### config.mk
export PLATFORM = ihp-sg13g2
export DESIGN_NAME = posit_op_bridge
export DESIGN_NICKNAME = d
export VERILOG_FILES = /design/src/rtl/posit_bridge_pkg.sv /design/src/rtl/posit_bridge_csr.sv /design/src/rtl/posit_op_bridge.sv
export SDC_FILE = /design/constraint.sdc
export NUM_CORES = 1
export LEC_CHECK = 0
export BUFFER_PORTS_ARGS = -buffer_cell sg13g2_buf_2
export CORE_ASPECT_RATIO = 0.75
export CORE_UTILIZATION = 59
export CTS_BUF_LIST = sg13g2_buf_4 sg13g2_buf_8 sg13g2_buf_16
export CTS_CLUSTER_SIZE = 6
export DETAILED_ROUTE_END_ITERATION = 7
export PLACE_DENSITY_LB_ADDON = 0.25
export SLEW_MARGIN = 0
export SYNTH_ARGS = -nofsm -noshare
export SYNTH_HDL_FRONTEND = slang
export SYNTH_HIERARCHICAL = 1
export SYNTH_SLANG_ARGS = --single-unit
### constraint.sdc
create_clock -name clk_clk -period 2.23 [get_ports clk_clk]
set_input_delay 0.446 -clock clk_clk [delete_from_list [all_inputs] [get_ports clk_clk]]
set_output_delay 0.446 -clock clk_clk [all_outputs]
set_load 0.03 [all_outputs]
### src/rtl/posit_bridge_pkg.sv
// Shared constants and types for the posit operation bridge: register map,
// CTRL/STATUS bit positions and the issue/wait state machine encoding.
package posit_bridge_pkg;

   localparam logic [3:0] ADDR_CTRL   = 4'd8;
   localparam logic [3:0] ADDR_STATUS = 4'd9;
   localparam logic [3:0] ADDR_RESULT = 4'd10;
   localparam logic [3:0] ADDR_FLAGS  = 4'd11;
   localparam logic [3:0] ADDR_COUNT  = 4'd12;

   localparam int CTRL_START      = 0;
   localparam int CTRL_OPCODE_LSB = 4;
   localparam int CTRL_IRQ_EN     = 8;

   localparam int STAT_BUSY    = 0;
   localparam int STAT_DONE    = 1;
   localparam int STAT_TIMEOUT = 2;
   localparam int STAT_OVERRUN = 3;

   typedef enum logic [1:0] {
      IDLE  = 2'd0,
      ISSUE = 2'd1,
      WAIT  = 2'd2
   } bridge_state_e;

endpackage

### src/rtl/posit_bridge_csr.sv
// Avalon-MM register file for the posit bridge: operand/opcode storage,
// sticky status with write-1-to-clear, result capture, 1-cycle read path.
module posit_bridge_csr
   import posit_bridge_pkg::*;
#(
   parameter int WIDTH        = 32,
   parameter int NUM_OPERANDS = 3,
   parameter int OP_W         = 4,
   parameter int FLAG_W       = 4
) (
   input  logic                          clk,
   input  logic                          rst_n,
   input  logic [3:0]                    address,
   input  logic                          read,
   input  logic                          write,
   input  logic [31:0]                   writedata,
   output logic [31:0]                   readdata,
   output logic                          readdatavalid,
   input  logic                          busy,
   input  logic                          done_set,
   input  logic                          timeout_set,
   input  logic [WIDTH-1:0]              res_data,
   input  logic [FLAG_W-1:0]             res_flags,
   output logic                          start,
   output logic [OP_W-1:0]               opcode,
   output logic [NUM_OPERANDS*WIDTH-1:0] operands,
   output logic                          irq
);

   logic [WIDTH-1:0]  operand_q [NUM_OPERANDS];
   logic [OP_W-1:0]   opcode_q;
   logic              irq_en_q;
   logic              done_q;
   logic              timeout_q;
   logic              overrun_q;
   logic [WIDTH-1:0]  result_q;
   logic [FLAG_W-1:0] flags_q;
   logic [31:0]       count_q;
   logic              irq_q;
   logic [31:0]       readdata_q;
   logic              readdatavalid_q;
   logic [31:0]       rd_mux;

   logic wr_ctrl;
   logic wr_status;
   logic start_hit;

   assign wr_ctrl   = write && (address == ADDR_CTRL);
   assign wr_status = write && (address == ADDR_STATUS);
   assign start_hit = wr_ctrl && writedata[CTRL_START];
   assign start     = start_hit && !busy;

   // Operands are frozen for the whole operation so the core sees stable data.
   always_ff @(posedge clk or negedge rst_n) begin
      if (!rst_n) begin
         for (int i = 0; i < NUM_OPERANDS; i++) operand_q[i] <= '0;
      end else if (write && !busy) begin
         for (int i = 0; i < NUM_OPERANDS; i++) begin
            if (address == 4'(i)) operand_q[i] <= writedata[WIDTH-1:0];
         end
      end
   end

   // Sticky status bits: a set event in the same cycle as a clear wins.
   always_ff @(posedge clk or negedge rst_n) begin
      if (!rst_n) begin
         opcode_q  <= '0;
         irq_en_q  <= 1'b0;
         done_q    <= 1'b0;
         timeout_q <= 1'b0;
         overrun_q <= 1'b0;
         result_q  <= '0;
         flags_q   <= '0;
         count_q   <= '0;
         irq_q     <= 1'b0;
      end else begin
         if (wr_ctrl) begin
            irq_en_q <= writedata[CTRL_IRQ_EN];
            if (!busy) opcode_q <= writedata[CTRL_OPCODE_LSB +: OP_W];
         end
         done_q    <= done_set    | (done_q    & ~(wr_status & writedata[STAT_DONE]));
         timeout_q <= timeout_set | (timeout_q & ~(wr_status & writedata[STAT_TIMEOUT]));
         overrun_q <= (start_hit & busy) | (overrun_q & ~(wr_status & writedata[STAT_OVERRUN]));
         if (done_set) begin
            result_q <= res_data;
            flags_q  <= res_flags;
            count_q  <= count_q + 32'd1;
         end
         irq_q <= irq_en_q & (done_q | timeout_q);
      end
   end

   always_comb begin
      rd_mux = '0;
      for (int i = 0; i < NUM_OPERANDS; i++) begin
         if (address == 4'(i)) rd_mux[WIDTH-1:0] = operand_q[i];
      end
      case (address)
         ADDR_CTRL: begin
            rd_mux[CTRL_OPCODE_LSB +: OP_W] = opcode_q;
            rd_mux[CTRL_IRQ_EN]             = irq_en_q;
         end
         ADDR_STATUS: begin
            rd_mux[STAT_BUSY]    = busy;
            rd_mux[STAT_DONE]    = done_q;
            rd_mux[STAT_TIMEOUT] = timeout_q;
            rd_mux[STAT_OVERRUN] = overrun_q;
         end
         ADDR_RESULT: rd_mux[WIDTH-1:0]  = result_q;
         ADDR_FLAGS:  rd_mux[FLAG_W-1:0] = flags_q;
         ADDR_COUNT:  rd_mux             = count_q;
         default: ;
      endcase
   end

   // The mux samples pre-write state, so a read colliding with a write sees the old value.
   always_ff @(posedge clk or negedge rst_n) begin
      if (!rst_n) begin
         readdata_q      <= '0;
         readdatavalid_q <= 1'b0;
      end else begin
         readdatavalid_q <= read;
         if (read) readdata_q <= rd_mux;
      end
   end

   for (genvar g = 0; g < NUM_OPERANDS; g++) begin : g_pack
      assign operands[g*WIDTH +: WIDTH] = operand_q[g];
   end

   assign opcode        = opcode_q;
   assign irq           = irq_q;
   assign readdata      = readdata_q;
   assign readdatavalid = readdatavalid_q;

endmodule

### src/rtl/posit_op_bridge.sv
// CSR bridge between the lightweight H2F bus and the posit core: issues one
// operation at a time, waits for the result under a timeout watchdog.
module posit_op_bridge
   import posit_bridge_pkg::*;
#(
   parameter int WIDTH        = 32,
   parameter int NUM_OPERANDS = 3,
   parameter int OP_W         = 4,
   parameter int FLAG_W       = 4,
   parameter int TIMEOUT      = 1024
) (
   input  logic                          clk_clk,
   input  logic                          reset_reset_n,
   input  logic [3:0]                    avs_address,
   input  logic                          avs_read,
   input  logic                          avs_write,
   input  logic [31:0]                   avs_writedata,
   output logic [31:0]                   avs_readdata,
   output logic                          avs_readdatavalid,
   output logic                          op_valid,
   input  logic                          op_ready,
   output logic [OP_W-1:0]               op_code,
   output logic [NUM_OPERANDS*WIDTH-1:0] op_operands,
   input  logic                          res_valid,
   input  logic [WIDTH-1:0]              res_data,
   input  logic [FLAG_W-1:0]             res_flags,
   output logic                          irq
);

   localparam int              CNT_W    = $clog2(TIMEOUT);
   localparam logic [CNT_W-1:0] CNT_LAST = CNT_W'(TIMEOUT - 1);

   bridge_state_e    state_q;
   bridge_state_e    state_d;
   logic [CNT_W-1:0] cnt_q;
   logic [CNT_W-1:0] cnt_d;
   logic             start;
   logic             busy;
   logic             done_set;
   logic             timeout_set;

   always_ff @(posedge clk_clk or negedge reset_reset_n) begin
      if (!reset_reset_n) begin
         state_q <= IDLE;
         cnt_q   <= '0;
      end else begin
         state_q <= state_d;
         cnt_q   <= cnt_d;
      end
   end

   // Handshake valid/ready: op_valid rises on an accepted START and holds,
   // with op_code/op_operands frozen, until the cycle op_ready is seen high.
   always_comb begin
      state_d     = state_q;
      cnt_d       = cnt_q;
      done_set    = 1'b0;
      timeout_set = 1'b0;
      case (state_q)
         IDLE: begin
            if (start) state_d = ISSUE;
         end
         ISSUE: begin
            if (op_ready) begin
               state_d = WAIT;
               cnt_d   = '0;
            end
         end
         WAIT: begin
            cnt_d = cnt_q + CNT_W'(1);
            // A result arriving on the expiry cycle takes priority over the watchdog.
            if (res_valid) begin
               done_set = 1'b1;
               state_d  = IDLE;
            end else if (cnt_q == CNT_LAST) begin
               timeout_set = 1'b1;
               state_d     = IDLE;
            end
         end
         default: state_d = IDLE;
      endcase
   end

   assign busy     = (state_q != IDLE);
   assign op_valid = (state_q == ISSUE);

   posit_bridge_csr #(
      .WIDTH        (WIDTH),
      .NUM_OPERANDS (NUM_OPERANDS),
      .OP_W         (OP_W),
      .FLAG_W       (FLAG_W)
   ) u_csr (
      .clk           (clk_clk),
      .rst_n         (reset_reset_n),
      .address       (avs_address),
      .read          (avs_read),
      .write         (avs_write),
      .writedata     (avs_writedata),
      .readdata      (avs_readdata),
      .readdatavalid (avs_readdatavalid),
      .busy          (busy),
      .done_set      (done_set),
      .timeout_set   (timeout_set),
      .res_data      (res_data),
      .res_flags     (res_flags),
      .start         (start),
      .opcode        (op_code),
      .operands      (op_operands),
      .irq           (irq)
   );

endmodule
==> results of run 1 <==
-- sequential cells by signal (all words and copies together) (netlist names), 2 cells and up --
name	flops
u_csr/result_q	32
state_q	2
u_csr/count_q	32
cnt_q	10
u_csr/opcode	4
u_csr/operands	96
u_csr/readdata	32
u_csr/flags_q	4
-- metal layers --
metal / vias up / track usage
Metal1: 3769 / -
Metal2: 3474 / 0.272
Metal3: 135 / 0.196
Metal4: 7 / 0.000202
Metal5: - / 0
-- stage by stage --
stage	utilization	instances
6_report	0.750	1142
5_1_grt	0.750	1142
4_1_cts	0.750	1142
3_5_place_dp	0.680	1092
3_3_place_gp	0.680	1092
2_1_floorplan	-	821
-- power groups by stage --
stage | Clock (mW) | Combinational (mW) | Sequential, mW
final | 4.17 | 2.71 | 7.58
after detailed placement | 0 | 2.72 | 7.62
after CTS | 4.17 | 2.74 | 7.59
after global routing | 4.32 | 2.88 | 7.70
after floorplan | 0 | 0.932 | 8.20
after global placement | 0 | 2.69 | 7.60
-- layout make-up --
type	instances	area (um^2)	area share
Clock buffer	49	2030	0.0918
Sequential cell	218	10700	0.484
Multi-Input combinational cell	481	6230	0.282
Timing Repair Buffer	321	2730	0.124
Clock inverter	1	10.9	0.000493
Inverter	72	392	0.0178
-- logic make-up after synthesis --
family,share of synthesized area
buffers and inverters,0.0489
flip-flops,0.601
multiplexers,0.138
AND/OR/NAND/NOR,0.0990
AO/OA/AOI/OAI,0.0856
XOR/XNOR,0.0278
-- how the worst max path moves through the flow --
stage / endpoint / slack (ps) / from
2_1_floorplan: u_csr/count_q[30] / 750 / res_valid
3_3_place_gp: u_csr/count_q[15] / 300 / res_valid
3_5_place_dp: u_csr/count_q[15] / 270 / res_valid
4_1_cts: u_csr/operands[91] / 370 / state_q[1]
5_1_grt: u_csr/operands[91] / 250 / state_q[1]
6_report: u_csr/operands[9] / 370 / state_q[1]
-- cells in the mapped netlist, drive strengths merged --
cell	count	area share
o21ai	15	0.0077
and2	22	0.011
nand3b	7	0.0050
nor3	36	0.018
nand2b	6	0.0037
xnor2	29	0.024
nand2	32	0.013
nor2	23	0.0098
nor2b	5	0.0026
xor2	5	0.0041
or3	1	0.00071
nand3	17	0.0087
a22oi	34	0.021
nand4	22	0.013
and3	2	0.0014
a21oi	11	0.0056
nor4	11	0.0086
a21o	7	0.0050
mux2	135	0.14
buf	50	0.027
dfrbpq	218	0.60
or2	4	0.0020
a221oi	57	0.047
inv	72	0.022
-- critical path, delay by kind of cell, from the launching register on --
family                 cells  cell delay, ps
flip-flops                 1             180
buffers and inverters      4             670
multiplexers               1             160
AND/OR/NAND/NOR            3             720
==> flow_summary.json, run 1 <==
{
  "seqPwrFrac": 0.524,
  "num_antenna_cells": 0,
  "wl_metal2_mm": 19.7,
  "dieArea_um2": 43600,
  "cap_violations": 0,
  "hold-worst-slack_ps": 246,
  "grt_antenna_before_repair": 0,
  "cp_max_fo": 8,
  "cts-buffers-inserted": 46,
  "mostFrequentLayoutCell": "dfrbpq_1",
  "path_class": "register to register",
  "cpPeakStageDelay_ps": 290,
  "io_buffers": 212,
  "sw_frac_of_total": 0.236,
  "drt.antenna.violating_nets": 0,
  "dr_wl_metal3_mm": 18.2,
  "via_count": 7385,
  "period_share": 0.833,
  "avgSynthCellArea_um2": 21.6,
  "crit_required_ps": 2400,
  "h-tree-depth": 3,
  "p_int_mw": 11.0,
  "tightest_slew_ps": 448,
  "end_kind": "register",
  "hold_path_class": "input port to register",
  "crit_arrival_ps": 2030,
  "clock_power_share": 0.288,
  "tns_ps": 0,
  "reg2reg_from": "state_q[1]",
  "vias_per_cell": 6.47,
  "clockBufferDepth": 3,
  "slowest_stage": "nor2b_1",
  "drv_fanout": 0,
  "grt_setup_unrepaired": "no",
  "initial_core_util": 0.604,
  "first_iter_violations": 471,
  "leakage_nw": 645,
  "syn_nets": 899,
  "startpoint_type": "register",
  "clkSlewWorstSetupHoldPaths_ps": 20,
  "mostFrequentLayoutCells": "dfrbpq_1 (218), buf_2 (215), mux2_1 (135), buf_1 (104), inv_1 (72)",
  "p_switching_mw": 3.42,
  "p_per_area_nw_per_um2": 655,
  "syn_inst": 821,
  "timing.final.hold_violations": 0,
  "core_area_um2": 29400,
  "place_congestion": 0.559,
  "drt-pass1-iter-count": 4,
  "grt_max_degree": 9,
  "synthDistinctLibCells": 30,
  "ys.warnings.count": 4,
  "r2r-end": "u_csr/operands[9]",
  "yosys_register_bits": 218,
  "cts_root_buffer": "buf_8",
  "die_w_um": 235,
  "ys_seq_area_frac": 0.601,
  "relSlewSlack": 0.821,
  "syn_to_final_growth_pct": 24.2,
  "pre_cts_slack_ps": 272,
  "drv_slew": 0,
  "ios": 213,
  "grt_pass1_wl_mm": 57.8,
  "wl_metal4_um": 822,
  "dieHeight_um": 185,
  "clk_latency_ps": 290,
  "num_rows": 39,
  "drc": 0,
  "ir_worst_vdd_v": 0.0135,
  "tritoncts": "done",
  "cp_cell_sequence": "buf_1 > inv_1 > nand2_1 > nor2b_1 > nand2_1 > buf_2 > buf_2 > mux2_1",
  "numClockSinks": 218,
  "fin_area_um2": 22100,
  "grt_use_total": 0.115,
  "synth_area_um2": 17800,
  "nets": 1218,
  "cts_hold_buffers": 0,
  "status": "finished, final reports clean",
  "grt_pass1_vias": 7743,
  "p_comb_frac": 0.188,
  "clock.fmax_ghz": 0.538,
  "place_area_um2": 20000,
  "min_path_cells": 1,
  "totalPowerFinal_mw": 14.5,
  "fin_crit_ps": 1860,
  "hpwl_mm": 30.0,
  "rr_worst_depth": 8,
  "hold_start": "avs_read",
  "cts_resized": 0,
  "worst_slack_ps": 373,
  "rrSetupSlack_ps": 370,
  "finalSetupViolCount": 0,
  "hold_path_end": "u_csr/readdatavalid",
  "grt_overflow_total": 0,
  "taps": 0,
  "nFillCells": 1170,
  "drt_wl_total_mm": 38.8,
  "skew_ps": 7.14,
  "drive_gt1_frac": 0.242,
  "highest_layer": "Metal5",
  "routedWlPerCell_um": 33.9,
  "cts_setup_buffers": 0
}
Note: power is estimated with default switching activity, not from simulation.
==> run 2, diff against run 1 <==
--- a/config.mk
+++ b/config.mk
@@ -7,7 +7,7 @@
 export LEC_CHECK = 0
 export BUFFER_PORTS_ARGS = -buffer_cell sg13g2_buf_2
 export CORE_ASPECT_RATIO = 0.75
-export CORE_UTILIZATION = 59
+export CORE_UTILIZATION = 50
 export CTS_BUF_LIST = sg13g2_buf_4 sg13g2_buf_8 sg13g2_buf_16
 export CTS_CLUSTER_SIZE = 6
 export DETAILED_ROUTE_END_ITERATION = 7
==> constraint.sdc (replaced) <==
create_clock -name clk_clk -period 1.5 [get_ports clk_clk]
set_input_delay 0.3 -clock clk_clk [delete_from_list [all_inputs] [get_ports clk_clk]]
set_output_delay 0.3 -clock clk_clk [all_outputs]
set_load 0.03 [all_outputs]
==> flow_summary.json, run 2 (synthesis gave the netlist of run 1 again) <==
{
  "status": "finished, final reports clean",
  "cts-buffers-inserted": 46,
  "num_rows": 42,
  "drv_slew": 0,
  "fin_area_um2": 22600,
  "drt_wl_total_mm": 39.7,
  "routedWlPerCell_um": 34.1,
  "drt.antenna.violating_nets": 0,
  "cts_resized": 0,
  "seqCellArea_um2": 10700,
  "leakage_nw": 920,
  "crit_arrival_ps": 1560,
  "ir_worst_vdd_v": 0.0152,
  "place_area_um2": 20600,
  "timing.final.hold_violations": 0,
  "io_buffers": 212,
  "numClockSinks": 218,
  "syn_to_final_growth_pct": 27.2,
  "reg2reg_from": "state_q[0]",
  "r2r-end": "u_csr/count_q[29]",
  "nFillCells": 1636,
  "grt_antenna_before_repair": 0,
  "dieHeight_um": 198,
  "initial_core_util": 0.515,
  "clk_latency_ps": 300,
  "totalPowerFinal_mw": 21.5,
  "largest_register_ff_count": 96,
  "nets": 1240,
  "mostFrequentLayoutCells": "buf_2 (240), dfrbpq_1 (218), mux2_1 (135), buf_1 (74), inv_1 (72)",
  "rrSetupSlack_ps": 120,
  "crit_path_end": "u_csr/count_q[29]",
  "first_iter_violations": 346,
  "drv_fanout": 0,
  "grt_overflow_total": 0,
  "pre_cts_slack_ps": -30.0,
  "fin_crit_ps": 1380,
  "tritoncts": "done",
  "grt_use_total": 0.103,
  "vias_per_cell": 6.34,
  "grt_pass1_vias": 8129,
  "drc": 0,
  "grt_setup_unrepaired": "no",
  "tightest_slew_ps": 406,
  "die_w_um": 253,
  "skew_ps": 6.44,
  "place_congestion": 0.551,
  "mostFrequentLayoutCell": "buf_2",
  "hpwl_mm": 31.2,
  "dr_wl_metal3_mm": 19.7,
  "relSlewSlack": 0.838,
  "via_count": 7380,
  "hold_path_class": "input port to register",
  "rr_worst_depth": 8,
  "clock.fmax_ghz": 0.722,
  "h-tree-depth": 3,
  "cts_hold_buffers": 0,
  "crit_required_ps": 1680,
  "clockBufferDepth": 3,
  "drt-pass1-iter-count": 4,
  "crit_start": "state_q[0]",
  "cap_violations": 0,
  "tns_ps": 0,
  "taps": 0,
  "wl_metal4_um": 552,
  "end_kind": "register",
  "wl_metal2_mm": 19.5,
  "path_class": "register to register",
  "grt_max_degree": 9,
  "hold_start": "avs_read",
  "drive_gt1_frac": 0.282,
  "cts_setup_buffers": 0,
  "worst_slack_ps": 115,
  "num_antenna_cells": 0,
  "ios": 213,
  "finalNonFillerCells": 1164,
  "clkSlewWorstSetupHoldPaths_ps": 20,
  "cts_root_buffer": "buf_8",
  "grt_pass1_wl_mm": 59.8,
  "cp_max_fo": 8,
  "dieArea_um2": 50100,
  "placed_cells": 1114,
  "finalSetupViolCount": 0,
  "core_area_um2": 34500,
  "p_per_area_nw_per_um2": 952,
  "startpoint_type": "register",
  "period_share": 0.923,
  "multi_input_area_um2": 6230
}
[run 2: through the flow]
| step | util | hold WS (ps) |
|---|---|---|
| finish | 0.655 | 102 |
| global route | 0.655 | 72.9 |
| CTS | 0.655 | 78.7 |
| detailed placement | 0.596 | 279 |
| global placement | 0.596 | 271 |
| floorplan | - | 260 |
[run 2: how the worst min path moves through the flow]
stage | cells past startpoint | to
floorplan | 2 | u_csr/overrun_q
global placement | 2 | u_csr/overrun_q
detailed placement | 2 | u_csr/overrun_q
CTS | 1 | u_csr/readdatavalid
global route | 1 | u_csr/readdatavalid
finish | 1 | u_csr/readdatavalid
[run 2: cell type report]
type,instances,area share
Inverter,72,0.0173
Sequential cell,218,0.472
Clock inverter,1,0.000482
Multi-Input combinational cell,481,0.275
Timing Repair Buffer,343,0.145
Clock buffer,49,0.0897
[run 2: power by group]
group,switching [mW],total (mW),internal (mW)
clock network,1.88,6.18,4.30
registers,0.890,11.3,10.4
logic,2.28,4.07,1.79
[run 2: worst max-delay path, stage by stage (launching register included)]
cell	delay, ps
dfrbpq_1	180
nand2b_2	110
nor2_1	120
nand4_1	150
buf_4	120
nor4_2	180
buf_8	150
nand4_1	130
xnor2_1	120
[run 2: layer usage]
| metal | vias to the layer above | share of wire | GRT usage |
|---|---|---|---|
| Metal5 | - | 0 | 0 |
| Metal4 | 0 | 0.014 | 0.000528 |
| Metal3 | 86 | 0.50 | 0.184 |
| Metal2 | 3478 | 0.49 | 0.232 |
| Metal1 | 3816 | - | - |
==> run 3, diff against run 2 <==
--- a/config.mk
+++ b/config.mk
@@ -7,7 +7,7 @@
 export LEC_CHECK = 0
 export BUFFER_PORTS_ARGS = -buffer_cell sg13g2_buf_2
 export CORE_ASPECT_RATIO = 0.75
-export CORE_UTILIZATION = 50
+export CORE_UTILIZATION = 55
 export CTS_BUF_LIST = sg13g2_buf_4 sg13g2_buf_8 sg13g2_buf_16
 export CTS_CLUSTER_SIZE = 6
 export DETAILED_ROUTE_END_ITERATION = 7
==> constraint.sdc (replaced) <==
create_clock -name clk_clk -period 1.3 [get_ports clk_clk]
set_input_delay 0.26 -clock clk_clk [delete_from_list [all_inputs] [get_ports clk_clk]]
set_output_delay 0.26 -clock clk_clk [all_outputs]
set_load 0.03 [all_outputs]
==> flow_summary.json, run 3 (synthesis gave the netlist of run 1 again) <==
{
  "syn_to_final_growth_pct": 29.0,
  "dieArea_um2": 46300,
  "crit_required_ps": 1470,
  "worst_slack_ps": 7.67,
  "wl_metal4_um": 875,
  "hpwl_mm": 31.2,
  "initial_core_util": 0.568,
  "p_comb_frac": 0.192,
  "first_iter_violations": 453,
  "startpoint_type": "register",
  "seqPwrFrac": 0.522,
  "timing.final.hold_violations": 0,
  "dieHeight_um": 191,
  "sw_frac_of_total": 0.236,
  "totalPowerFinal_mw": 25.0,
  "cpPeakStageDelay_ps": 180,
  "taps": 0,
  "grt_pass1_wl_mm": 58.7,
  "grt_max_degree": 9,
  "clkSlewWorstSetupHoldPaths_ps": 20,
  "dr_wl_metal3_mm": 19.6,
  "die_w_um": 243,
  "ios": 213,
  "grt_setup_unrepaired": "yes",
  "cts_root_buffer": "buf_8",
  "cp_max_fo": 4,
  "slowest_stage": "dfrbpq_2",
  "cp_common_cell": "nand4_1",
  "tritoncts": "done",
  "drv_fanout": 0,
  "seqCellArea_um2": 10700,
  "fin_area_um2": 22900,
  "crit_arrival_ps": 1470,
  "grt_antenna_before_repair": 0,
  "hold_path_class": "input port to register",
  "drt_wl_total_mm": 39.6,
  "core_area_um2": 31300,
  "cts_hold_buffers": 0,
  "path_class": "register to register",
  "end_kind": "register",
  "drt-pass1-iter-count": 4,
  "p_per_area_nw_per_um2": 1090,
  "drv_slew": 0,
  "pre_cts_slack_ps": -77.4,
  "numClockSinks": 218,
  "fin_crit_ps": 1290,
  "status": "finished, final reports clean",
  "vias_per_cell": 6.40,
  "path_buf_inv": 3,
  "cap_violations": 0,
  "finalNonFillerCells": 1187,
  "clock.fmax_ghz": 0.774,
  "io_buffers": 212,
  "num_rows": 40,
  "drt.antenna.violating_nets": 0,
  "relSlewSlack": 0.856,
  "wl_metal2_mm": 19.2,
  "cp_top_family": "simple AND/OR/NAND/NOR gates",
  "clk_latency_ps": 300,
  "place_area_um2": 20800,
  "multi_input_area_um2": 6240,
  "h-tree-depth": 3,
  "finalSetupViolCount": 0,
  "period_share": 0.994,
  "nFillCells": 1314,
  "via_count": 7597,
  "grt_overflow_total": 0,
  "skew_ps": 6.85,
  "grt_pass1_vias": 8013,
  "drc": 0,
  "largest_register_ff_count": 96,
  "tightest_slew_ps": 360,
  "routedWlPerCell_um": 33.4,
  "cts-buffers-inserted": 46,
  "ir_worst_vdd_v": 0.0208,
  "cp_cell_sequence": "nand2b_2 > nor2_2 > nand4_1 > buf_4 > buf_8 > nor4_2 > buf_1 > nand4_1 > xnor2_1",
  "mostFrequentLayoutCells": "buf_2 (242), dfrbpq_1 (217), mux2_1 (135), buf_1 (86), inv_1 (75)",
  "grt_use_total": 0.111,
  "p_int_mw": 19.1,
  "mostFrequentLayoutCell": "buf_2",
  "p_switching_mw": 5.90,
  "num_antenna_cells": 0,
  "drive_gt1_frac": 0.286,
  "hold-worst-slack_ps": 66.9,
  "place_congestion": 0.561,
  "clockBufferDepth": 3,
  "placed_cells": 1128,
  "nets": 1260,
  "clock_power_share": 0.286,
  "leakage_nw": 716
}
run 3: cell count changes in the layout (fill, tap and decap cells not counted), moves of 2 or more:
cell	delta
buf_1	+12
buf_8	+7
buf_4	-2
inv_1	+3
buf_2	+2
run 3: worst paths after layout:
check,slack [ps],end,from,depth (start not counted)
worst max-delay path,8,u_csr/count_q[31],state_q[0],9
worst min-delay path,70,u_csr/readdatavalid,avs_read,1
worst max register to register,8,u_csr/count_q[31],state_q[0],9
worst min register to register,290,u_csr/count_q[30],u_csr/count_q[30],1
max in group asynchronous,530,u_csr/operands[41],reset_reset_n,3
min in group asynchronous,230,u_csr/operands[45],reset_reset_n,1
run 3: power by group through the flow:
stage	combinational (mW)	clock [mW]	sequential (mW)
2_1_floorplan	1.61	0	14.1
3_3_place_gp	4.70	0	13.1
3_5_place_dp	4.77	0	13.1
4_1_cts	4.81	7.15	13.0
5_1_grt	5.07	7.40	13.2
6_report	4.79	7.13	13.0
run 3: layout make-up:
type	instances	area share
multi-input cells	481	0.272
flip-flops and latches	218	0.466
clock buffers	49	0.0884
inverters	72	0.0171
repair buffers	363	0.155
clock inverters	4	0.00119
run 3: routing by layer:
layer,track usage,vias to the layer above,part of all wire
Metal1,-,3869,-
Metal2,0.248,3565,0.48
Metal3,0.199,163,0.49
Metal4,0,0,0.022
Metal5,0,-,0
run 3: worst register-to-register path: stages, from the launching register on:
cell and delay, ps:
dfrbpq_2 180, nand2b_2 110, nor2_2 80, nand4_1 120, buf_4 120, buf_8 80, nor4_2 90, buf_1 120
nand4_1 150, xnor2_1 130
run 3: timing repair:
action | in CTS | in global routing
setup buffers | 5 | 1
pin swaps | 2 | 5
endpoints found under the setup margin | 7 | 39
resized for setup | 0 | 5
hold endpoints to repair | 0 | 0
run 3: through the flow:
step,utilization,TNS (ps)
2_1_floorplan,-,0
6_report,0.733,0
3_3_place_gp,0.665,-243
3_5_place_dp,0.665,-1000
4_1_cts,0.732,0
5_1_grt,0.733,-509
